### config.mk
export PLATFORM = asap7
export DESIGN_NAME = sd_spi_responder
export DESIGN_NICKNAME = d
export VERILOG_FILES = /design/src/rtl/sd_spi_pkg.sv /design/src/rtl/sd_crc7.sv /design/src/rtl/sd_spi_responder.sv
export SDC_FILE = /design/constraint.sdc
export NUM_CORES = 1
export LEC_CHECK = 0
export BUFFER_PORTS_ARGS = -buffer_cell BUFx2_ASAP7_75t_R
export CORE_ASPECT_RATIO = 0.9
export CORE_MARGIN = 1
export CORE_UTILIZATION = 32
export CORNER = WC
export CTS_CLUSTER_SIZE = 8
export DETAILED_ROUTE_END_ITERATION = 7
export SETUP_SLACK_MARGIN = 50.0
export SLEW_MARGIN = 15
export SYNTH_ARGS = -nofsm -noshare
export SYNTH_HDL_FRONTEND = slang
export SYNTH_SLANG_ARGS = --single-unit
### constraint.sdc
# times in ps, capacitances in fF
create_clock -name clk -period 1211 [get_ports clk]
set_input_delay 242.2 -clock clk [delete_from_list [all_inputs] [get_ports clk]]
set_output_delay 242.2 -clock clk [all_outputs]
set_load 2 [all_outputs]
### src/rtl/sd_spi_pkg.sv
// sd_spi_pkg -- shared constants for the SD-card SPI-mode responder.
//   Command indices, R1 status bit positions, control-state encodings,
//   the decoded-response record and an R1 builder helper.
package sd_spi_pkg;

    localparam logic [5:0] CMD0  = 6'd0;
    localparam logic [5:0] CMD8  = 6'd8;
    localparam logic [5:0] CMD41 = 6'd41;
    localparam logic [5:0] CMD55 = 6'd55;
    localparam logic [5:0] CMD58 = 6'd58;

    localparam int R1_IDLE    = 0;
    localparam int R1_ILLEGAL = 2;
    localparam int R1_CRC_ERR = 3;

    localparam logic [1:0] ST_WAIT_CMD = 2'd0;
    localparam logic [1:0] ST_RX_CMD   = 2'd1;
    localparam logic [1:0] ST_NCR      = 2'd2;
    localparam logic [1:0] ST_TX_RESP  = 2'd3;

    localparam logic [7:0] FILL_BYTE = 8'hFF;

    // R1 byte plus optional 4-byte tail (R7 echo or OCR)
    typedef struct packed {
        logic [7:0]  r1;
        logic [31:0] tail;
        logic        has_tail;
    } resp_t;

    function automatic logic [7:0] r1_byte(input logic idle, input logic illegal,
                                           input logic crc_err);
        logic [7:0] r;
        r             = '0;
        r[R1_IDLE]    = idle;
        r[R1_ILLEGAL] = illegal;
        r[R1_CRC_ERR] = crc_err;
        return r;
    endfunction

endpackage

### src/rtl/sd_crc7.sv
// sd_crc7 -- one-byte step of the SD command CRC7 (x^7 + x^3 + 1), MSB first.
//   crc_i  : running remainder before this byte (0 at frame start)
//   data_i : next frame byte
//   crc_o  : remainder after this byte
module sd_crc7 (
    input  logic [6:0] crc_i,
    input  logic [7:0] data_i,
    output logic [6:0] crc_o
);

    always_comb begin
        logic [6:0] c;
        logic       fb;
        c = crc_i;
        for (int i = 7; i >= 0; i--) begin
            fb = c[6] ^ data_i[i];
            c  = {c[5:0], 1'b0};
            if (fb) c = c ^ 7'h09;
        end
        crc_o = c;
    end

endmodule

### src/rtl/sd_spi_responder.sv
// sd_spi_responder -- minimal SD-card SPI-mode command responder.
//   Receives 6-byte command frames from an SPI mode-0 host, pulses cmd_valid,
//   and after NCR_BYTES of 0xFF fill returns R1 / R7 / R3 style responses for
//   CMD0, CMD8, CMD55, ACMD41 and CMD58; anything else gets R1 "illegal".
//   Ports:
//     clk, rst      system clock (>= 8x spi_clk), synchronous active-high reset
//     spi_clk/cs/di host SPI inputs, asynchronous, synchronised internally
//     spi_do        MISO, idles high
//     cmd_valid     one-clk pulse per accepted frame
//     cmd_index/arg fields of the last accepted frame
//     card_idle     R1 idle bit currently reported
//   Build option: SD_RESPONDER_CRC_CHECK_EN enables CRC7 checking of frames.
module sd_spi_responder
    import sd_spi_pkg::*;
#(
    parameter int          NCR_BYTES   = 1,
    parameter int          ACMD41_BUSY = 2,
    parameter logic [31:0] OCR         = 32'hC0FF8000
) (
    input  logic        clk,
    input  logic        rst,
    input  logic        spi_clk,
    input  logic        spi_cs,
    input  logic        spi_di,
    output logic        spi_do,
    output logic        cmd_valid,
    output logic [5:0]  cmd_index,
    output logic [31:0] cmd_arg,
    output logic        card_idle
);

    localparam int BW = (ACMD41_BUSY > 1) ? $clog2(ACMD41_BUSY + 1) : 1;

    // ---- input synchronisers; sclk_q[2] is the previous synced sample ----
    logic [2:0] sclk_q;
    logic [1:0] cs_q, di_q;

    always_ff @(posedge clk) begin
        if (rst) begin
            sclk_q <= '0;
            cs_q   <= 2'b11;
            di_q   <= 2'b11;
        end else begin
            sclk_q <= {sclk_q[1:0], spi_clk};
            cs_q   <= {cs_q[0], spi_cs};
            di_q   <= {di_q[0], spi_di};
        end
    end

    logic rise, fall, cs_hi, di_s;
    assign rise  = sclk_q[1] & ~sclk_q[2];
    assign fall  = ~sclk_q[1] & sclk_q[2];
    assign cs_hi = cs_q[1];
    assign di_s  = di_q[1];

    // ---- state ----
    logic [1:0]    state_q, state_d;
    logic [2:0]    bit_cnt_q, bit_cnt_d;
    logic [6:0]    sr_q, sr_d;
    logic [2:0]    rx_idx_q, rx_idx_d;
    logic [37:0]   cmd_sr_q, cmd_sr_d;   // index(6) + arg(32); byte0 top bits fall off
    logic [2:0]    ncr_q, ncr_d;
    logic [7:0]    tx_q, tx_d;           // byte currently being shifted out
    logic [39:0]   resp_q, resp_d;       // queued response bytes, MSB byte next
    logic [2:0]    resp_left_q, resp_left_d;
    logic          spi_do_q, spi_do_d;
    logic          cmd_valid_q, cmd_valid_d;
    logic [5:0]    cmd_index_q, cmd_index_d;
    logic [31:0]   cmd_arg_q, cmd_arg_d;
    logic          idle_q, idle_d;
    logic          app_q, app_d;
    logic [BW-1:0] busy_q, busy_d;

    logic [7:0] rx_byte;
    logic       byte_done;
    assign rx_byte   = {sr_q, di_s};
    assign byte_done = rise & ~cs_hi & (bit_cnt_q == 3'd7);

    // ---- optional CRC7 check over bytes 0..4 ----
    logic crc_err;
`ifdef SD_RESPONDER_CRC_CHECK_EN
    logic [6:0] crc_q, crc_d, crc_seed, crc_next;
    assign crc_seed = (state_q == ST_WAIT_CMD) ? 7'd0 : crc_q;

    sd_crc7 u_crc7 (
        .crc_i  (crc_seed),
        .data_i (rx_byte),
        .crc_o  (crc_next)
    );

    always_comb begin
        crc_d = crc_q;
        if (byte_done && (state_q == ST_WAIT_CMD || state_q == ST_RX_CMD))
            crc_d = crc_next;
    end

    always_ff @(posedge clk) begin
        if (rst) crc_q <= '0;
        else     crc_q <= crc_d;
    end

    // only consulted when the CRC byte (byte 5) completes
    assign crc_err = (rx_byte[7:1] != crc_q);
`else
    assign crc_err = 1'b0;
`endif

    // ---- command decode: next card state and response for the held frame ----
    logic [5:0]    idx;
    logic [31:0]   arg;
    logic          idle_n, app_n, illegal;
    logic [BW-1:0] busy_n;
    resp_t         resp;

    assign idx = cmd_sr_q[37:32];
    assign arg = cmd_sr_q[31:0];

    always_comb begin
        idle_n        = idle_q;
        app_n         = 1'b0;
        busy_n        = busy_q;
        illegal       = 1'b0;
        resp.tail     = '0;
        resp.has_tail = 1'b0;
        case (idx)
            CMD0: begin
                idle_n = 1'b1;
                busy_n = BW'(ACMD41_BUSY);
            end
            CMD8: begin
                resp.tail     = arg;
                resp.has_tail = 1'b1;
            end
            CMD55: app_n = 1'b1;
            CMD41: begin
                if (!app_q)               illegal = 1'b1;
                else if (busy_q != '0)    busy_n  = busy_q - BW'(1);
                else                      idle_n  = 1'b0;
            end
            CMD58: begin
                resp.tail     = OCR;
                resp.has_tail = 1'b1;
            end
            default: illegal = 1'b1;
        endcase
        // a corrupted frame leaves the card state untouched
        if (crc_err) begin
            idle_n        = idle_q;
            app_n         = app_q;
            busy_n        = busy_q;
            illegal       = 1'b0;
            resp.has_tail = 1'b0;
        end
        resp.r1 = r1_byte(idle_n, illegal, crc_err);
    end

    // ---- byte engine / control FSM ----
    always_comb begin
        state_d     = state_q;
        bit_cnt_d   = bit_cnt_q;
        sr_d        = sr_q;
        rx_idx_d    = rx_idx_q;
        cmd_sr_d    = cmd_sr_q;
        ncr_d       = ncr_q;
        tx_d        = tx_q;
        resp_d      = resp_q;
        resp_left_d = resp_left_q;
        spi_do_d    = spi_do_q;
        cmd_valid_d = 1'b0;
        cmd_index_d = cmd_index_q;
        cmd_arg_d   = cmd_arg_q;
        idle_d      = idle_q;
        app_d       = app_q;
        busy_d      = busy_q;

        if (cs_hi) begin
            // deselect aborts any frame or response in flight
            state_d   = ST_WAIT_CMD;
            bit_cnt_d = '0;
            rx_idx_d  = '0;
            tx_d      = FILL_BYTE;
            spi_do_d  = 1'b1;
        end else begin
            if (rise) begin
                sr_d      = {sr_q[5:0], di_s};
                bit_cnt_d = bit_cnt_q + 3'd1;
            end
            // after the 8th rise bit_cnt wraps to 0, so the falling edge that
            // closes a byte already presents the MSB of the next one
            if (fall) spi_do_d = tx_q[~bit_cnt_q];

            if (byte_done) begin
                tx_d = FILL_BYTE;
                case (state_q)
                    ST_WAIT_CMD: begin
                        if (rx_byte[7:6] == 2'b01) begin
                            cmd_sr_d = {cmd_sr_q[29:0], rx_byte};
                            rx_idx_d = 3'd1;
                            state_d  = ST_RX_CMD;
                        end
                    end
                    ST_RX_CMD: begin
                        if (rx_idx_q == 3'd5) begin
                            cmd_valid_d = 1'b1;
                            cmd_index_d = idx;
                            cmd_arg_d   = arg;
                            idle_d      = idle_n;
                            app_d       = app_n;
                            busy_d      = busy_n;
                            resp_d      = {resp.r1, resp.tail};
                            resp_left_d = resp.has_tail ? 3'd4 : 3'd0;
                            ncr_d       = 3'(NCR_BYTES - 1);
                            state_d     = ST_NCR;
                        end else begin
                            cmd_sr_d = {cmd_sr_q[29:0], rx_byte};
                            rx_idx_d = rx_idx_q + 3'd1;
                        end
                    end
                    ST_NCR: begin
                        if (ncr_q == 3'd0) begin
                            tx_d    = resp_q[39:32];
                            resp_d  = {resp_q[31:0], FILL_BYTE};
                            state_d = ST_TX_RESP;
                        end else begin
                            ncr_d = ncr_q - 3'd1;
                        end
                    end
                    default: begin
                        if (resp_left_q == 3'd0) begin
                            state_d = ST_WAIT_CMD;
                        end else begin
                            tx_d        = resp_q[39:32];
                            resp_d      = {resp_q[31:0], FILL_BYTE};
                            resp_left_d = resp_left_q - 3'd1;
                        end
                    end
                endcase
            end
        end
    end

    always_ff @(posedge clk) begin
        if (rst) begin
            state_q     <= ST_WAIT_CMD;
            bit_cnt_q   <= '0;
            sr_q        <= '0;
            rx_idx_q    <= '0;
            cmd_sr_q    <= '0;
            ncr_q       <= '0;
            tx_q        <= FILL_BYTE;
            resp_q      <= '1;
            resp_left_q <= '0;
            spi_do_q    <= 1'b1;
            cmd_valid_q <= 1'b0;
            cmd_index_q <= '0;
            cmd_arg_q   <= '0;
            idle_q      <= 1'b1;
            app_q       <= 1'b0;
            busy_q      <= BW'(ACMD41_BUSY);
        end else begin
            state_q     <= state_d;
            bit_cnt_q   <= bit_cnt_d;
            sr_q        <= sr_d;
            rx_idx_q    <= rx_idx_d;
            cmd_sr_q    <= cmd_sr_d;
            ncr_q       <= ncr_d;
            tx_q        <= tx_d;
            resp_q      <= resp_d;
            resp_left_q <= resp_left_d;
            spi_do_q    <= spi_do_d;
            cmd_valid_q <= cmd_valid_d;
            cmd_index_q <= cmd_index_d;
            cmd_arg_q   <= cmd_arg_d;
            idle_q      <= idle_d;
            app_q       <= app_d;
            busy_q      <= busy_d;
        end
    end

    assign spi_do    = spi_do_q;
    assign cmd_valid = cmd_valid_q;
    assign cmd_index = cmd_index_q;
    assign cmd_arg   = cmd_arg_q;
    assign card_idle = idle_q;

endmodule

### asap7_excerpts/config.mk
# Excerpt of asap7/config.mk
# A value set with ?= is a default, which the design's own settings replace.
export DONT_USE_CELLS          = *x1p*_ASAP7* *xp*_ASAP7*
export DONT_USE_CELLS          += SDF* ICG*
export IO_PLACER_H             ?= M4
export IO_PLACER_V             ?= M5
export PLACE_DENSITY ?= 0.60
export MIN_ROUTING_LAYER       ?= M2
export MIN_CLK_ROUTING_LAYER   ?= M4
export MAX_ROUTING_LAYER       ?= M7
### asap7_excerpts/tech.lef
# Excerpt of asap7/lef/asap7_tech_1x_201209.lef
LAYER M2
  TYPE ROUTING ;
  DIRECTION HORIZONTAL ;
  WIDTH 0.018 ;
  PITCH 0.045 0.036 ;
END M2
LAYER M3
  TYPE ROUTING ;
  DIRECTION VERTICAL ;
  PITCH 0.036 ;
  WIDTH 0.018 ;
END M3
LAYER M4
  TYPE ROUTING ;
  DIRECTION HORIZONTAL ;
  PITCH 0.048 ;
  WIDTH 0.024 ;
END M4
LAYER M5
  TYPE ROUTING ;
  DIRECTION VERTICAL ;
  PITCH 0.048 ;
  WIDTH 0.024 ;
END M5
LAYER M6
  TYPE ROUTING ;
  DIRECTION HORIZONTAL ;
  PITCH 0.064 ;
  WIDTH 0.032 ;
END M6
LAYER M7
  TYPE ROUTING ;
  DIRECTION VERTICAL ;
  PITCH 0.064 ;
  WIDTH 0.032 ;
  TYPE ROUTING ;
  DIRECTION VERTICAL ;
END M7
# Excerpt of asap7/lef/asap7sc7p5t_28_R_1x_220121a.lef
SITE asap7sc7p5t
  CLASS CORE ;
  SIZE 0.054 BY 0.270 ;
END asap7sc7p5t
### asap7_excerpts/setRC.tcl
# Excerpt of asap7/setRC.tcl
# Resistance in kohm and capacitance in fF, per um of wire. Final timing uses extracted values instead.
set_layer_rc -layer M2 -resistance 4.62311E-02 -capacitance 1.84542E-01
set_layer_rc -layer M3 -resistance 3.63251E-02 -capacitance 1.53955E-01
set_layer_rc -layer M4 -resistance 2.03083E-02 -capacitance 1.89434E-01
set_layer_rc -layer M5 -resistance 1.93005E-02 -capacitance 1.71593E-01
set_layer_rc -layer M6 -resistance 1.18619E-02 -capacitance 1.76146E-01
set_layer_rc -layer M7 -resistance 1.25311E-02 -capacitance 1.47030E-01
set_wire_rc -signal -resistance 3.23151E-02 -capacitance 1.73323E-01
set_wire_rc -clock -resistance 5.13971E-02 -capacitance 1.44549E-01
### asap7_excerpts/cells.lib
/* Parts of the Liberty data used for synthesis and timing (excerpt, values as in the source). It
   holds, for a selection of cell families, the type with the most instances after synthesis of the
   first run. It also covers part of the worst setup path after layout of the first run. Delay
   tables are given for some arcs of that path. Further tables are examples, with their first few
   index points only. Units and nominal conditions, the same in each file, are given once. Other
   cells, attributes and tables are omitted. */
/* asap7/lib/NLDM/asap7sc7p5t_INVBUF_RVT_SS_nldm_220122.lib.gz */
library (asap7sc7p5t_INVBUF_RVT_SS_nldm_211120) {
  delay_model : table_lookup;
  capacitive_load_unit (1,ff);
  leakage_power_unit : "1pW";
  time_unit : "1ps";
  voltage_unit : "1V";
  nom_temperature : 100;
  nom_voltage : 0.63;
  operating_conditions (PVT_0P63V_100C) {
    process : 1;
    temperature : 100;
    voltage : 0.63;
  }
  power_lut_template (power_template_7x7_x1) {
    variable_1 : input_transition_time;
    variable_2 : total_output_net_capacitance;
  }
  cell (BUFx2_ASAP7_75t_R) {
    area : 0.0729;
    leakage_power () {
      value : 1885.9;
    }
    pin (Y) {
      direction : output;
      function : "A";
      max_capacitance : 92.16;
      internal_power () {
        related_pin : "A";
        rise_power (power_template_7x7_x1) {
          index_1 ("5, 10");
          index_2 ("1.44, 2.88, 5.76");
          values ( \
            "0.136934, 0.143171, 0.148052", \
            "0.135041, 0.141069, 0.146002" \
          );
        }
      }
    }
    pin (A) {
      direction : input;
      capacitance : 0.5065;
    }
  }
  cell (INVx1_ASAP7_75t_R) {
    area : 0.04374;
    leakage_power () {
      value : 707.158;
    }
    pin (Y) {
      direction : output;
      function : "!A";
      max_capacitance : 46.08;
    }
    pin (A) {
      direction : input;
      capacitance : 0.578766;
    }
  }
}
/* asap7/lib/NLDM/asap7sc7p5t_SEQ_RVT_SS_nldm_220123.lib */
library (asap7sc7p5t_SEQ_RVT_SS_nldm_220123) {
  lu_table_template (delay_template_7x7) {
    variable_1 : input_net_transition;
    variable_2 : total_output_net_capacitance;
  }
  power_lut_template (passive_power_template_7x1) {
    variable_1 : input_transition_time;
  }
  cell (DFFHQNx1_ASAP7_75t_R) {
    area : 0.2916;
    leakage_power () {
      value : 3148.24;
    }
    pin (QN) {
      direction : output;
      function : "IQN";
      max_capacitance : 46.08;
      timing () {
        related_pin : "CLK";
        timing_sense : non_unate;
        timing_type : rising_edge;
        cell_fall (delay_template_7x7) {
          index_1 ("5, 10, 20, 40, 80, 160, 320");
          index_2 ("0.72, 1.44, 2.88, 5.76, 11.52, 23.04, 46.08");
          values ( \
            "68.9433, 77.2515, 90.3294, 109.369, 140.568, 197.644, 309.42", \
            "70.7562, 79.0601, 92.1511, 111.196, 142.39, 199.458, 311.233", \
            "74.375, 82.6789, 95.7604, 114.813, 145.952, 203.077, 314.854", \
            "81.2066, 89.5065, 102.591, 121.647, 152.842, 209.916, 321.694", \
            "91.8459, 100.137, 113.216, 132.27, 163.476, 220.554, 332.333", \
            "106.723, 115.02, 128.135, 147.19, 178.431, 235.508, 347.295", \
            "127.73, 135.986, 149.019, 168.13, 199.333, 256.593, 368.331" \
          );
        }
      }
    }
    pin (CLK) {
      direction : input;
      capacitance : 0.446638;
      internal_power () {
        when : "(!D * !QN)";
        fall_power (passive_power_template_7x1) {
          index_1 ("5, 10, 20");
          values ( \
            "0.451302, 0.449199, 0.445102" \
          );
        }
      }
    }
    pin (D) {
      direction : input;
      capacitance : 0.524726;
    }
    ff (IQN,IQNN) {
      clocked_on : "CLK";
      next_state : "!D";
    }
  }
}
/* asap7/lib/NLDM/asap7sc7p5t_SIMPLE_RVT_SS_nldm_211120.lib.gz */
library (asap7sc7p5t_SIMPLE_RVT_SS_nldm_211120) {
  lu_table_template (delay_template_7x7_x1) {
    variable_1 : input_net_transition;
    variable_2 : total_output_net_capacitance;
  }
  cell (OR2x2_ASAP7_75t_R) {
    area : 0.08748;
    pin (Y) {
      direction : output;
      function : "(A) + (B)";
      max_capacitance : 92.16;
      timing () {
        related_pin : "A";
        timing_sense : positive_unate;
        timing_type : combinational;
        cell_fall (delay_template_7x7_x1) {
          index_1 ("5, 10, 20, 40, 80, 160, 320");
          index_2 ("1.44, 2.88, 5.76, 11.52, 23.04, 46.08, 92.16");
          values ( \
            "35.482, 40.6937, 49.3193, 64.3653, 92.7919, 148.784, 260.431", \
            "36.8618, 42.101, 50.722, 65.7727, 94.2038, 150.192, 261.849", \
            "39.4118, 44.6492, 53.2617, 68.3489, 96.7655, 152.782, 264.424", \
            "44.2834, 49.4875, 58.1488, 73.2201, 101.653, 157.664, 269.293", \
            "52.104, 57.5934, 66.4009, 81.6684, 110.13, 166.133, 277.745", \
            "62.4248, 68.1651, 77.5249, 93.1923, 121.838, 177.845, 289.44", \
            "75.6178, 81.9792, 91.8812, 108.094, 137.037, 193.357, 305.081" \
          );
        }
      }
    }
    pin (A) {
      direction : input;
      capacitance : 0.473034;
    }
    pin (B) {
      direction : input;
      capacitance : 0.486821;
    }
  }
}
* After elaboration in Yosys (flattened, before gate mapping)
Index checks and enable logic that the tools add are counted.
** Word-level totals
- Flip-flop bits (word level) :: 158
- Bits of input ports :: 5
- Output and inout bits :: 41
- Logic and storage cells :: 116
** Operators by class
- Add/subtract/negate cells :: 5
- Magnitude comparators :: 1
- Eq/ne operators :: 18
- Mux-type cells :: 38
- Bitwise gates (word level) :: 12
- Reductions and logical operators :: 23
** Operators by type and width (number)
- $mux W40 :: 3
- $pmux W40 S3 :: 1
- $mux W38 :: 2
- $pmux W38 S2 :: 1
- $pmux W33 S2 :: 1
- $mux W3 :: 7
- $reduce_and A5 Y1 :: 4
- $eq A6 B6 Y1 const B :: 3
- $pmux W3 S2 :: 3
- $mux W8 :: 2
- $pmux W8 S2 :: 1
- $ne A2 B2 Y1 const B :: 7
- $mux W2 :: 6
- $reduce_and A4 Y1 :: 2
- $reduce_bool A2 Y1 :: 4
- $reduce_or A4 Y1 :: 2
- $not A1 Y1 :: 7
- $reduce_and A7 Y1 :: 1
- $add A3 B1 Y3 const B :: 2
- $eq A3 B3 Y1 const B :: 2
- $eq A6 B4 Y1 const B :: 1
- $logic_not A3 Y1 :: 2
- $logic_not A6 Y1 :: 1
- $mux W1 :: 6
- other kinds (18) :: 26

* Logic depth before layout (Yosys ltp)
Gate-level depths: netlist of the first run.
- Depth after elaboration :: 6
- Gate-level depth with buffers :: 9

* Worst setup path before layout of the first run
OpenSTA, ideal clock, no wires.
- Path kind :: input -> register
- Start :: in rst
- End :: reg state_q[1]
- Library setup time :: 28.8 ps
- Arrival time :: 531.4 ps
- Data required time :: 1182.2 ps
- Setup slack :: 650.8 ps
- Cell stages on the path :: 6
- Buffers on the path :: 3
- Path through :: BUFx2 INVx1 BUFx2 AND2x2 BUFx2 OA21x2
** On the way
- Word-level cells in the longest chain between the ends :: 1
** Ends and longest elaborated chain
- start, declared :: RTL line sd_spi_responder.sv:21 : input logic rst,
- $reduce_or A2 Y1 (no line)
- end signal, assigned :: RTL line sd_spi_responder.sv:261 : state_q <= state_d;
- end, declared :: RTL line sd_spi_responder.sv:57 : logic [1:0] state_q, state_d;
Every way passes these cells.
A chain may end at the register's enable or synchronous reset.

* Final worst setup path of the first run
- Start :: reg bit_cnt_q[0]
- End :: reg cmd_sr_q[37]
** On the way
- Word-level cells in the longest chain between the ends :: 3
** Ends and longest elaborated chain
- start, declared :: RTL line sd_spi_responder.sv:58 : logic [2:0] bit_cnt_q, bit_cnt_d;
- start signal, assigned :: RTL line sd_spi_responder.sv:262 : bit_cnt_q <= bit_cnt_d;
- $eq A3 B3 Y1 :: RTL line sd_spi_responder.sv:77 : assign byte_done = rise & ~cs_hi & (bit_cnt_q == 3'd7);
- $and A1 B1 Y1 :: RTL line sd_spi_responder.sv:77
- $reduce_and A5 Y1 (no line)
- end signal, assigned :: RTL line sd_spi_responder.sv:265 : cmd_sr_q <= cmd_sr_d;
- end, declared :: RTL line sd_spi_responder.sv:61 : logic [37:0] cmd_sr_q, cmd_sr_d;
Every way passes these cells.

* The excerpt's cells in the synthesized netlist of the first run
** Cells by type
- DFFHQNx1 :: number 158, area of all instances 46.073 um2
- BUFx2 :: number 156, area of all instances 11.372 um2
- INVx1 :: number 115, area of all instances 5.030 um2
- OR2x2 :: number 3, area of all instances 0.262 um2
- other types (25) :: number 488, area of all instances 49.776 um2
- all cells :: number 920, area of all instances 112.514 um2

* Slew, load and delay along the final worst setup path of the first run
With extracted wires. A load is pins plus wire; the timer also models wire resistance, so a delay can differ from the table's value at that load.
** Start of the path
- Path kind :: register -> register
- Clock arrival at the launching flip-flop :: 125.7 ps
** Arc by arc
- DFFHQNx1 :: arc CLK to QN, edge in and out rise to fall, wire delay to the input 0.0 ps, input slew 24.4 ps, load 9.69 fF, cell delay 137.2 ps, arrival at the output 263.0 ps
- OR2x2 :: arc A to Y, edge in and out fall to fall, wire delay to the input 0.5 ps, input slew 124.3 ps, load 1.26 fF, cell delay 57.1 ps, arrival at the output 320.6 ps
- OR5x1 :: arc E to Y, edge in and out fall to fall, wire delay to the input 0.1 ps, input slew 19.7 ps, load 11.09 fF, cell delay 136.1 ps, arrival at the output 456.8 ps
- OR4x1 :: arc B to Y, edge in and out fall to fall, wire delay to the input 5.0 ps, input slew 138.1 ps, load 0.63 fF, cell delay 75.5 ps, arrival at the output 537.3 ps
- BUFx5 :: arc A to Y, edge in and out fall to fall, wire delay to the input 0.0 ps, input slew 23.7 ps, load 65.24 fF, cell delay 76.3 ps, arrival at the output 613.6 ps
- NAND2x1 :: arc B to Y, edge in and out fall to rise, wire delay to the input 61.7 ps, input slew 240.9 ps, load 0.74 fF, cell delay 49.4 ps, arrival at the output 724.7 ps
- OA211x2 :: arc B to Y, edge in and out rise to rise, wire delay to the input 0.1 ps, input slew 58.6 ps, load 0.58 fF, cell delay 48.3 ps, arrival at the output 773.1 ps
** End of the path
- Arrival time :: 773.1 ps
- Data required time :: 1312.2 ps
- Setup slack :: 539.0 ps

==> results.txt, run 1 <==
first-pass GRT wire length -> 3.27 mm
die width -> 21.8 um
register area -> 46.1 um^2
CP Max Fanout -> 78
endpoints failing hold -> 0
Slew @ Worst Pin -> 284 ps
total gr overflow -> 0
Reg power frac -> 49.4%
outcome -> finished clean
initial core utilization -> 32.5%
Hold Buf Count CTS -> 0
Post-Syn Area per Cell -> 0.122 um^2
IO Count -> 46
Fillers -> 1634
CTS Buf Count -> 17
Clock Latency Late Sink -> 126 ps
Placeable Area -> 346 um^2
final wirelength -> 2.05 mm
Internal -> 0.000198 W
crit end category -> flop
Main synth FF type -> DFFHQNx1
# Max-Cap Violations -> 0
synthesized-area fraction occupied by and/or/nand/nor cells -> 20.3%
vias per cell -> 7.34
DRT Pass-1 Iters -> 4
chip height -> 19.8 um
detailed-route via count -> 7170
Cells after Synth -> 920
Hold Path Class -> flop to flop
gp weighted congestion -> 0.530
Final Max Slew Viols -> 0
RSZ-0062 raised after global routing -> no
asr flop ratio synth -> 0%
site row count -> 65
footprint of the multi-input gates -> 49.2 um^2
full die area -> 431 um^2
vias in the first global route -> 6463
maximum VDD drop -> 0.780 mV
Layout Utilization -> 33.1%
GRT Overall Usage -> 5.85%
sw power -> 0.0000487 W
port bufs -> 45
Worst Setup Start Kind -> flop
Final ANT Viol Nets -> 0
XOR/XNOR Fraction of Synth Area -> 0.428%
Fmax -> 1490 MHz
Ys Warns -> 1
CTS Sinks -> 158
Setup Total Neg Slack -> 0 ps
area growth from synthesis to layout -> 1.76%
post-synthesis cell area -> 113 um^2
worst-case clock skew -> 7.83 ps
CTS tree -> built
number of gates resized after cts -> 0
Bufs on Longest Clock Path -> 2
fin crit share -> 55.5%
pwr/cell area -> 2170 nW/um^2
post-detail-place hpwl -> 1.33 mm
WP data arrival -> 773 ps
Layout Nets -> 839
share of cells above drive strength 1 -> 28.9%
CTS clk-pin slew, worst paths -> 24 ps
Final setup viols -> 0
worst path required time -> 1312 ps
DR iter-0 viols -> 160
Mapped Nets -> 925
largest net degree at the start of global routing -> 79
area share of fa/ha/maj cells after synthesis -> 0%
post-DR wirelength/cell -> 2.10 um
Distinct cells, synth -> 29
synthesized flop and latch total -> 158
# DRC -> 0
n_diodes -> 0
total setup buffers inserted after CTS -> 0
Leakage -> 1570 nW
Seq/Total Area, Yosys -> 40.9%
H-tree levels -> 4
crit path kind -> flop to flop
Comb pwr share -> 1.5%
main combinational cell family by area after synthesis -> compound AO/OA/AOI/OAI gates
clock power share -> 49.0%
Slew HR -> 11.2%
Tmin final -> 672 ps
Net Sw Frac -> 19.6%
Compound-Gate Fraction of Synth Area -> 23.0%
root buf cell -> BUFx4
[path summary, 6_finish.rpt]
path | startpoint | end | slack, ps | cells after the start
min | di_q[0] | di_q[1] | 69 | 1
max | bit_cnt_q[0] | cmd_sr_q[37] | 539 | 6
min reg2reg | di_q[0] | di_q[1] | 69 | 1
max reg2reg | bit_cnt_q[0] | cmd_sr_q[37] | 539 | 6
[per-stage QoR]
step	hold slack [ps]	setup slack (ps)	power [W]	instance area [um^2]	instances
3_3_place_gp	68.6	526	0.000131	108	943
2_1_floorplan	67.4	651	0.000131	113	920
3_5_place_dp	68.6	527	0.000131	108	943
5_1_grt	71.2	525	0.000254	114	977
6_report	68.6	539	0.000248	114	977
4_1_cts	69.5	552	0.000249	114	975
[cells by family after synthesis]
| group | Yosys count |
|---|---|
| simple gates | 250 |
| compound gates | 231 |
| xor+xnor | 3 |
| buf+inv | 278 |
| flops | 158 |
[Yosys cell counts (2+ instances only)]
library cell,n,area share (%)
BUFx3,4,0.31
OR3x1,52,4.0
AND4x1,9,0.82
OR2x2,3,0.23
OAI21x1,31,3.2
XNOR2x2,3,0.43
NOR2x1,19,1.5
BUFx2,156,10
NAND3x1,2,0.29
INVx1,115,4.5
AOI21x1,13,1.3
AOI211x1,2,0.31
OR5x1,3,0.31
AND5x1,4,0.41
AO22x1,9,1.0
OA211x2,110,11
AND3x1,26,2.0
OA21x2,12,1.1
OR4x1,30,2.7
AO21x1,46,3.6
DFFHQNx1,158,41
AO221x1,7,0.91
AND2x2,25,1.9
NAND2x1,76,5.9
[registers in the layout (all words and copies together) (netlist names), 6 cells and up]
| signal | cells |
|---|---|
| tx_q | 8 |
| sr_q | 7 |
| cmd_arg | 32 |
| resp_q | 40 |
| cmd_index | 6 |
| cmd_sr_q | 38 |
[cell usage in the layout (no fill, tap or decap), types with 2 or more instances in the layout]
| cell | count |
|---|---|
| DFFHQNx1 | 158 |
| INVx1 | 114 |
| OA211x2 | 110 |
| NAND2x1 | 76 |
| BUFx2 | 57 |
| OR3x1 | 52 |
| AO21x1 | 45 |
| OAI21x1 | 31 |
| OR4x1 | 30 |
| AND3x1 | 26 |
| AND2x2 | 25 |
| BUFx10 | 22 |
| NOR2x1 | 19 |
| AOI21x1 | 13 |
| OA21x2 | 12 |
| AND4x1 | 9 |
| AO22x1 | 9 |
| AO221x1 | 7 |
| INVx3 | 5 |
| AND5x1 | 4 |
| OR2x2 | 3 |
| OR5x1 | 3 |
| XNOR2x2 | 3 |
| NAND3x1 | 2 |
| AOI211x1 | 2 |
| BUFx24 | 2 |
[area by class of cell]
cell class              instances  area share (%)
well taps                     130            3.31
inverters                     116            4.47
repair buffers                 57            3.85
multi-input cells             484            43.0
flip-flops and latches        158            40.2
clock buffers                  27            4.79
clock inverters                 5           0.344
[critical path, stage by stage, from the launching register on]
cell and delay, ps:
DFFHQNx1 137, OR2x2 57, OR5x1 136, OR4x1 76, BUFx5 76, NAND2x1 49
OA211x2 48
[layer usage]
| layer | wire [um] | track usage (%) | part of all wire (%) |
|---|---|---|---|
| M7 | 0 | 0 | 0 |
| M6 | 0 | 0 | 0 |
| M5 | 35 | 1.18 | 1.7 |
| M4 | 115 | 1.80 | 5.6 |
| M3 | 903 | 10.1 | 44 |
| M2 | 998 | 15.6 | 49 |
[power by group through the flow]
| stage | registers, W | clock network [W] | logic, W |
|---|---|---|---|
| after floorplan | 0.000127 | 0 | 0.00000386 |
| after CTS | 0.000123 | 0.000123 | 0.00000376 |
| after detailed placement | 0.000127 | 0 | 0.00000375 |
| after global routing | 0.000123 | 0.000127 | 0.00000394 |
| after global placement | 0.000127 | 0 | 0.00000375 |
| final | 0.000123 | 0.000122 | 0.00000373 |
Note: power is estimated with default switching activity, not from simulation.
==> inputs of run 2 (changes only) <==
==> constraint.sdc (replaced) <==
# times in ps, capacitances in fF
create_clock -name clk -period 650 [get_ports clk]
set_input_delay 130 -clock clk [delete_from_list [all_inputs] [get_ports clk]]
set_output_delay 130 -clock clk [all_outputs]
set_load 2 [all_outputs]
==> results.txt, run 2 (synthesis gave the netlist of run 1 again) <==
outcome -> finished clean (unchanged)
DRT Pass-1 Iters -> 4 (unchanged)
Hold Buf Count CTS -> 0 (unchanged)
crit end category -> flop (unchanged)
Largest register FFs -> 40 (unchanged)
chip height -> 19.8 um (unchanged)
share of cells above drive strength 1 -> 29.3% (was 28.9%)
design area -> 115 um^2 (was 114 um^2)
n_diodes -> 0 (unchanged)
worst-case clock skew -> 8.01 ps (was 7.83 ps)
gp weighted congestion -> 0.529 (was 0.530)
most frequent cells in the layout -> DFFHQNx1 (158), INVx1 (114), OA211x2 (110), NAND2x1 (76), BUFx2 (55) (was DFFHQNx1 (158), INVx1 (114), OA211x2 (110), NAND2x1 (76), BUFx2 (57))
crit path kind -> flop to flop (unchanged)
final wirelength -> 2.05 mm (about the same)
Placeable Area -> 346 um^2 (unchanged)
Hold Path Class -> input port to flop (was flop to flop)
port bufs -> 45 (unchanged)
CTS Buf Count -> 17 (unchanged)
largest net degree at the start of global routing -> 79 (unchanged)
most common cell after layout, fill and taps aside -> DFFHQNx1 (unchanged)
first-pass GRT wire length -> 3.24 mm (was 3.27 mm)
initial core utilization -> 32.5% (unchanged)
CTS Sinks -> 158 (unchanged)
fin crit share -> 81.8% (was 55.5%)
Final Max Slew Viols -> 0 (unchanged)
post-DR wirelength/cell -> 2.09 um (was 2.10 um)
Largest Register -> resp_q (unchanged)
full die area -> 431 um^2 (unchanged)
DR iter-0 viols -> 207 (was 160)
footprint of the multi-input gates -> 49.2 um^2 (unchanged)
CP max stage cell -> DFFHQNx1 (unchanged)
Cell Area, Placed -> 109 um^2 (was 108 um^2)
CP Max Fanout -> 78 (unchanged)
RSZ-0062 raised after global routing -> no (unchanged)
Worst Setup Start Kind -> flop (unchanged)
CP peak stage delay -> 104 ps (was 137 ps)
total gr overflow -> 0 (unchanged)
Tmin final -> 532 ps (was 672 ps)
final hold slack -> 33.9 ps (was 68.6 ps)
Final ANT Viol Nets -> 0 (unchanged)
Setup Total Neg Slack -> 0 ps (unchanged)
post-detail-place hpwl -> 1.37 mm (was 1.33 mm)
register area -> 46.1 um^2 (unchanged)
Final setup viols -> 0 (unchanged)
# DRC -> 0 (unchanged)
total setup buffers inserted after CTS -> 0 (unchanged)
CTS tree -> built (unchanged)
maximum VDD drop -> 1.51 mV (was 0.780 mV)
worst path required time -> 751 ps (was 1312 ps)
pre-CTS setup slack -> 109 ps (was 527 ps)
detailed-route via count -> 7167 (was 7170)
area growth from synthesis to layout -> 1.83% (was 1.76%)
site row count -> 65 (unchanged)
pwr/cell area -> 3870 nW/um^2 (was 2170 nW/um^2)
vias in the first global route -> 6401 (was 6463)
endpoints failing hold -> 0 (unchanged)
die width -> 21.8 um (unchanged)
Layout Nets -> 845 (was 839)
Fmax -> 1880 MHz (was 1490 MHz)
GRT Overall Usage -> 5.79% (was 5.85%)
Final WS setup -> 118 ps (was 539 ps)
WP data arrival -> 632 ps (was 773 ps)
root buf cell -> BUFx4 (unchanged)
CTS clk-pin slew, worst paths -> 23 ps (was 24 ps)
Clock Latency Late Sink -> 126 ps (about the same)
H-tree levels -> 4 (unchanged)
Leakage -> 1570 nW (about the same)
Slew @ Worst Pin -> 240 ps (was 284 ps)
vias per cell -> 7.31 (was 7.34)
# Max-Cap Violations -> 0 (unchanged)
number of gates resized after cts -> 0 (unchanged)
Fillers -> 1595 (was 1634)
Bufs on Longest Clock Path -> 2 (unchanged)
R2R setup slack -> 118 ps (was 539 ps)
IO Count -> 46 (unchanged)
Slew HR -> 25.1% (was 11.2%)
Cell Chain, Critical Path -> OR2x2 > OR5x1 > OR4x1 > BUFx6f > NAND2x1 > OA211x2 (was OR2x2 > OR5x1 > OR4x1 > BUFx5 > NAND2x1 > OA211x2)
run 2: cell types whose count changed in the layout (fill, tap and decap cells not counted), sizes merged:
cell  change
BUF       +7
INV       -3
run 2: layout make-up:
type                       instances  area share (%)
clock buffer                      28            4.49
clock inverter                     2           0.127
inverter                         116            4.47
multi-input combinational        484            43.0
sequential                       158            40.2
tap                              130            3.31
timing repair buffer              63            4.42
run 2: worst max-delay path: cells and delay by family (launching register included):
family,cells,cell delay [ps]
simple gates,4,253
flops,1,103
compound gates,1,46
buf+inv,1,57
run 2: final timing paths:
path / startpoint / endpoint / cells past startpoint
max: bit_cnt_q[1] / cmd_sr_q[6] / 6
min: spi_clk / sclk_q[0] / 2
max reg2reg: bit_cnt_q[1] / cmd_sr_q[6] / 6
min reg2reg: cs_q[0] / cs_q[1] / 1
run 2: through the flow:
| step | total power, W | utilization (%) | cells |
|---|---|---|---|
| detailed placement | 0.000242 | 31.6 | 951 |
| CTS | 0.000446 | 33.1 | 981 |
| finish | 0.000443 | 33.1 | 981 |
| global placement | 0.000242 | 31.6 | 951 |
| global route | 0.000453 | 33.1 | 981 |
| floorplan | 0.000242 | - | 920 |
run 2: where the power goes:
| group | switching [W] | internal [W] | leakage, nW | total, W |
|---|---|---|---|---|
| clock | 0.0000824 | 0.000126 | 106 | 0.000209 |
| combinational | 0.00000401 | 0.00000125 | 1020 | 0.00000628 |
| sequential | 0.000000447 | 0.000227 | 442 | 0.000228 |
| total | 0.0000869 | 0.000355 | 1570 | 0.000443 |
run 2: per-layer routing:
| layer | GRT usage, % | vias up | wire (um) |
|---|---|---|---|
| M2 | 15.4 | 3965 | 1020 |
| M4 | 1.88 | 58 | 116 |
| M5 | 1.35 | 0 | 39 |
| M7 | 0 | - | 0 |
| M6 | 0 | 0 | 0 |
| M3 | 9.77 | 265 | 876 |
| M1 | - | 2879 | - |
==> inputs of run 3 (changes only) <==
--- a/config.mk
+++ b/config.mk
@@ -5,6 +5,7 @@
 export SDC_FILE = /design/constraint.sdc
 export NUM_CORES = 1
 export LEC_CHECK = 0
+export ABC_AREA = 1
 export BUFFER_PORTS_ARGS = -buffer_cell BUFx2_ASAP7_75t_R
 export CORE_ASPECT_RATIO = 0.9
 export CORE_MARGIN = 1
==> constraint.sdc (replaced) <==
# times in ps, capacitances in fF
create_clock -name clk -period 510 [get_ports clk]
set_input_delay 102 -clock clk [delete_from_list [all_inputs] [get_ports clk]]
set_output_delay 102 -clock clk [all_outputs]
set_load 2 [all_outputs]
==> results.txt, run 3 <==
outcome -> finished clean (unchanged)
Main synth FF type -> DFFHQNx1 (unchanged)
CTS Sinks -> 158 (unchanged)
register area -> 46.1 um^2 (about the same)
area growth from synthesis to layout -> 10.0% (was 1.83%)
Placeable Area -> 378 um^2 (was 346 um^2)
Setup Total Neg Slack -> 0 ps (unchanged)
CTS clk-pin slew, worst paths -> 26 ps (was 23 ps)
most frequent cells in the layout -> DFFHQNx1 (157), INVx1 (116), AOI21x1 (104), OA21x2 (99), OAI21x1 (98) (was DFFHQNx1 (158), INVx1 (114), OA211x2 (110), NAND2x1 (76), BUFx2 (55))
Yosys top cell area share -> 37.6% (was 40.9%)
most common cell after layout, fill and taps aside -> DFFHQNx1 (unchanged)
Slew @ Worst Pin -> 189 ps (was 240 ps)
top-count cell post-synth -> DFFHQNx1 (unchanged)
maximum VDD drop -> 2.36 mV (was 1.51 mV)
die width -> 22.6 um (was 21.8 um)
worst-case clock skew -> 11.4 ps (was 8.01 ps)
most used cell, CP -> NOR2x2
footprint of the multi-input gates -> 64.4 um^2 (was 49.2 um^2)
initial core utilization -> 32.4% (was 32.5%)
CP Max Fanout -> 25 (was 78)
detailed-route via count -> 7790 (was 7167)
share of cells above drive strength 1 -> 29.2% (was 29.3%)
Final Max Slew Viols -> 0 (unchanged)
Bufs on Longest Clock Path -> 2 (unchanged)
Final ANT Viol Nets -> 0 (unchanged)
DR iter-0 viols -> 142 (was 207)
Largest Register -> resp_q (unchanged)
Fillers -> 1806 (was 1595)
crit path kind -> flop to flop (unchanged)
routed wl M4 -> 109 um (was 116 um)
chip height -> 20.6 um (was 19.8 um)
Cells after Synth -> 915 (was 920)
port bufs -> 45 (unchanged)
Layout Utilization -> 35.7% (was 33.1%)
Layout Nets -> 966 (was 845)
site row count -> 68 (was 65)
gp weighted congestion -> 0.549 (was 0.529)
Leakage -> 1740 nW (was 1570 nW)
Mapped Nets -> 920 (was 925)
fin crit share -> 87.2% (was 81.8%)
CP peak stage delay -> 114 ps (was 104 ps)
Slew HR -> 41.0% (was 25.1%)
CTS Buf Count -> 17 (unchanged)
worst path required time -> 611 ps (was 751 ps)
DR WL M3 -> 1.12 mm (was 876 um)
cell taking the most area after synthesis -> DFFHQNx1 (unchanged)
Final setup viols -> 0 (unchanged)
# DRC -> 0 (unchanged)
final wirelength -> 2.37 mm (was 2.05 mm)
# Max-Cap Violations -> 0 (unchanged)
vias in the first global route -> 7105 (was 6401)
GRT Overall Usage -> 6.32% (was 5.79%)
post-detail-place hpwl -> 1.65 mm (was 1.37 mm)
root buf cell -> BUFx4 (unchanged)
IO Count -> 46 (unchanged)
post-DR wirelength/cell -> 2.13 um (was 2.09 um)
n_diodes -> 0 (unchanged)
Post-Syn Area per Cell -> 0.134 um^2 (was 0.122 um^2)
crit end category -> flop (unchanged)
post-synthesis cell area -> 122 um^2 (was 113 um^2)
Distinct cells, synth -> 32 (was 29)
Fmax -> 2250 MHz (was 1880 MHz)
vias per cell -> 7.02 (was 7.31)
synthesized flop and latch total -> 158 (unchanged)
Hold Path Class -> input port to flop (unchanged)
CP max stage cell -> DFFHQNx1 (unchanged)
asr flop ratio synth -> 0% (unchanged)
Largest register FFs -> 40 (unchanged)
endpoints failing hold -> 0 (unchanged)
Clock Latency Late Sink -> 128 ps (was 126 ps)
CTS tree -> built (unchanged)
Commonest cells post-synth -> DFFHQNx1 (158), INVx1 (117), AOI21x1 (104), OA21x2 (99), OAI21x1 (98) (was DFFHQNx1 (158), BUFx2 (156), INVx1 (115), OA211x2 (110), NAND2x1 (76))
Tmin final -> 445 ps (was 532 ps)
Worst Setup Start Kind -> flop (unchanged)
WP data arrival -> 546 ps (was 632 ps)
RSZ-0062 raised after global routing -> yes (was no)
H-tree levels -> 4 (unchanged)
total gr overflow -> 0 (unchanged)
Seq/Total Area, Yosys -> 37.6% (was 40.9%)
Synth area leaders -> DFFHQNx1 (38%), AOI21x1 (9.9%), OAI21x1 (9.3%) (was DFFHQNx1 (41%), OA211x2 (11%), BUFx2 (10%))
DRT Pass-1 Iters -> 3 (was 4)
first-pass GRT wire length -> 3.78 mm (was 3.24 mm)
largest net degree at the start of global routing -> 42 (was 79)
Cell Chain, Critical Path -> NOR2x2 > NAND2x1 > NOR3x1 > INVx2 > NOR2x2 > BUFx10 > OR2x2 > NAND2x2 (was OR2x2 > OR5x1 > OR4x1 > BUFx6f > NAND2x1 > OA211x2)
full die area -> 465 um^2 (was 431 um^2)
pwr/cell area -> 4390 nW/um^2 (was 3870 nW/um^2)
WL M2 -> 1.10 mm (was 1.02 mm)
Ys Warns -> 1 (unchanged)
run 3: cell count changes in the layout (fill, tap and decap cells not counted), sizes merged, moves of 30 or more:
cell / before / now
OR4: 30 / 0
OA211: 110 / 10
NAND3: 2 / 57
OA21: 12 / 99
OR3: 52 / 1
AOI21: 13 / 104
OAI21: 31 / 98
run 3: kinds of logic after synthesis:
kind of cell    after synthesis  share of synthesized area [%]
xor+xnor                      1                          0.131
flops                       158                           37.6
compound gates              356                           32.4
simple gates                211                           19.9
buf+inv                     189                           9.92
run 3: stage by stage:
stage	total power, W	hold slack [ps]	worst slack (ps)	cells	area, um^2
6_report	0.000592	11.9	65.1	1110	135
5_1_grt	0.000605	2.18	47.1	1110	135
4_1_cts	0.000595	3.58	50.7	1100	134
3_5_place_dp	0.000316	67.8	55.5	1068	127
3_3_place_gp	0.000316	67.4	56.3	1068	127
2_1_floorplan	0.000314	67.4	101	915	122
run 3: layout make-up:
cell class              count  area share, %
clock buffers              21           3.29
clock inverters            11           1.87
inverters                 123           4.11
multi-input cells         568           47.8
flip-flops and latches    158           34.2
well taps                 136           2.94
repair buffers             93           5.76
run 3: timing repair:
item	in CTS	in global routing
gates cloned	0	0
hold buffers	0	1
pin swaps	0	2
endpoints found under the hold margin	0	1
setup buffers	0	9
endpoints found under the setup margin	1	93
gates resized for setup	1	11
run 3: critical path, delay by kind of cell, from the launching register on:
family,cells,cell delay [ps]
flops,1,114
simple gates,6,218
buf+inv,2,81
run 3: metal layers:
metal	track usage (%)	share of wire, %	up-vias
M1	-	-	3108
M2	16.4	47	4404
M3	11.7	47	239
M4	1.47	4.6	39
M5	1.42	1.6	0
M6	0	0	0
M7	0	0	-
run 3: worst paths after layout:
check,start,end,slack (ps),depth (start not counted)
max,bit_cnt_q[0],resp_q[31],65,8
min,spi_cs,cs_q[0],12,2
max reg2reg,bit_cnt_q[0],resp_q[31],65,8
min reg2reg,di_q[0],di_q[1],60,1
run 3: report_power, final:
part	switching (W)	internal (W)	leakage, nW
logic	0.0000101	0.00000430	1190
clock network	0.000130	0.000156	115
registers	0.000000469	0.000289	443
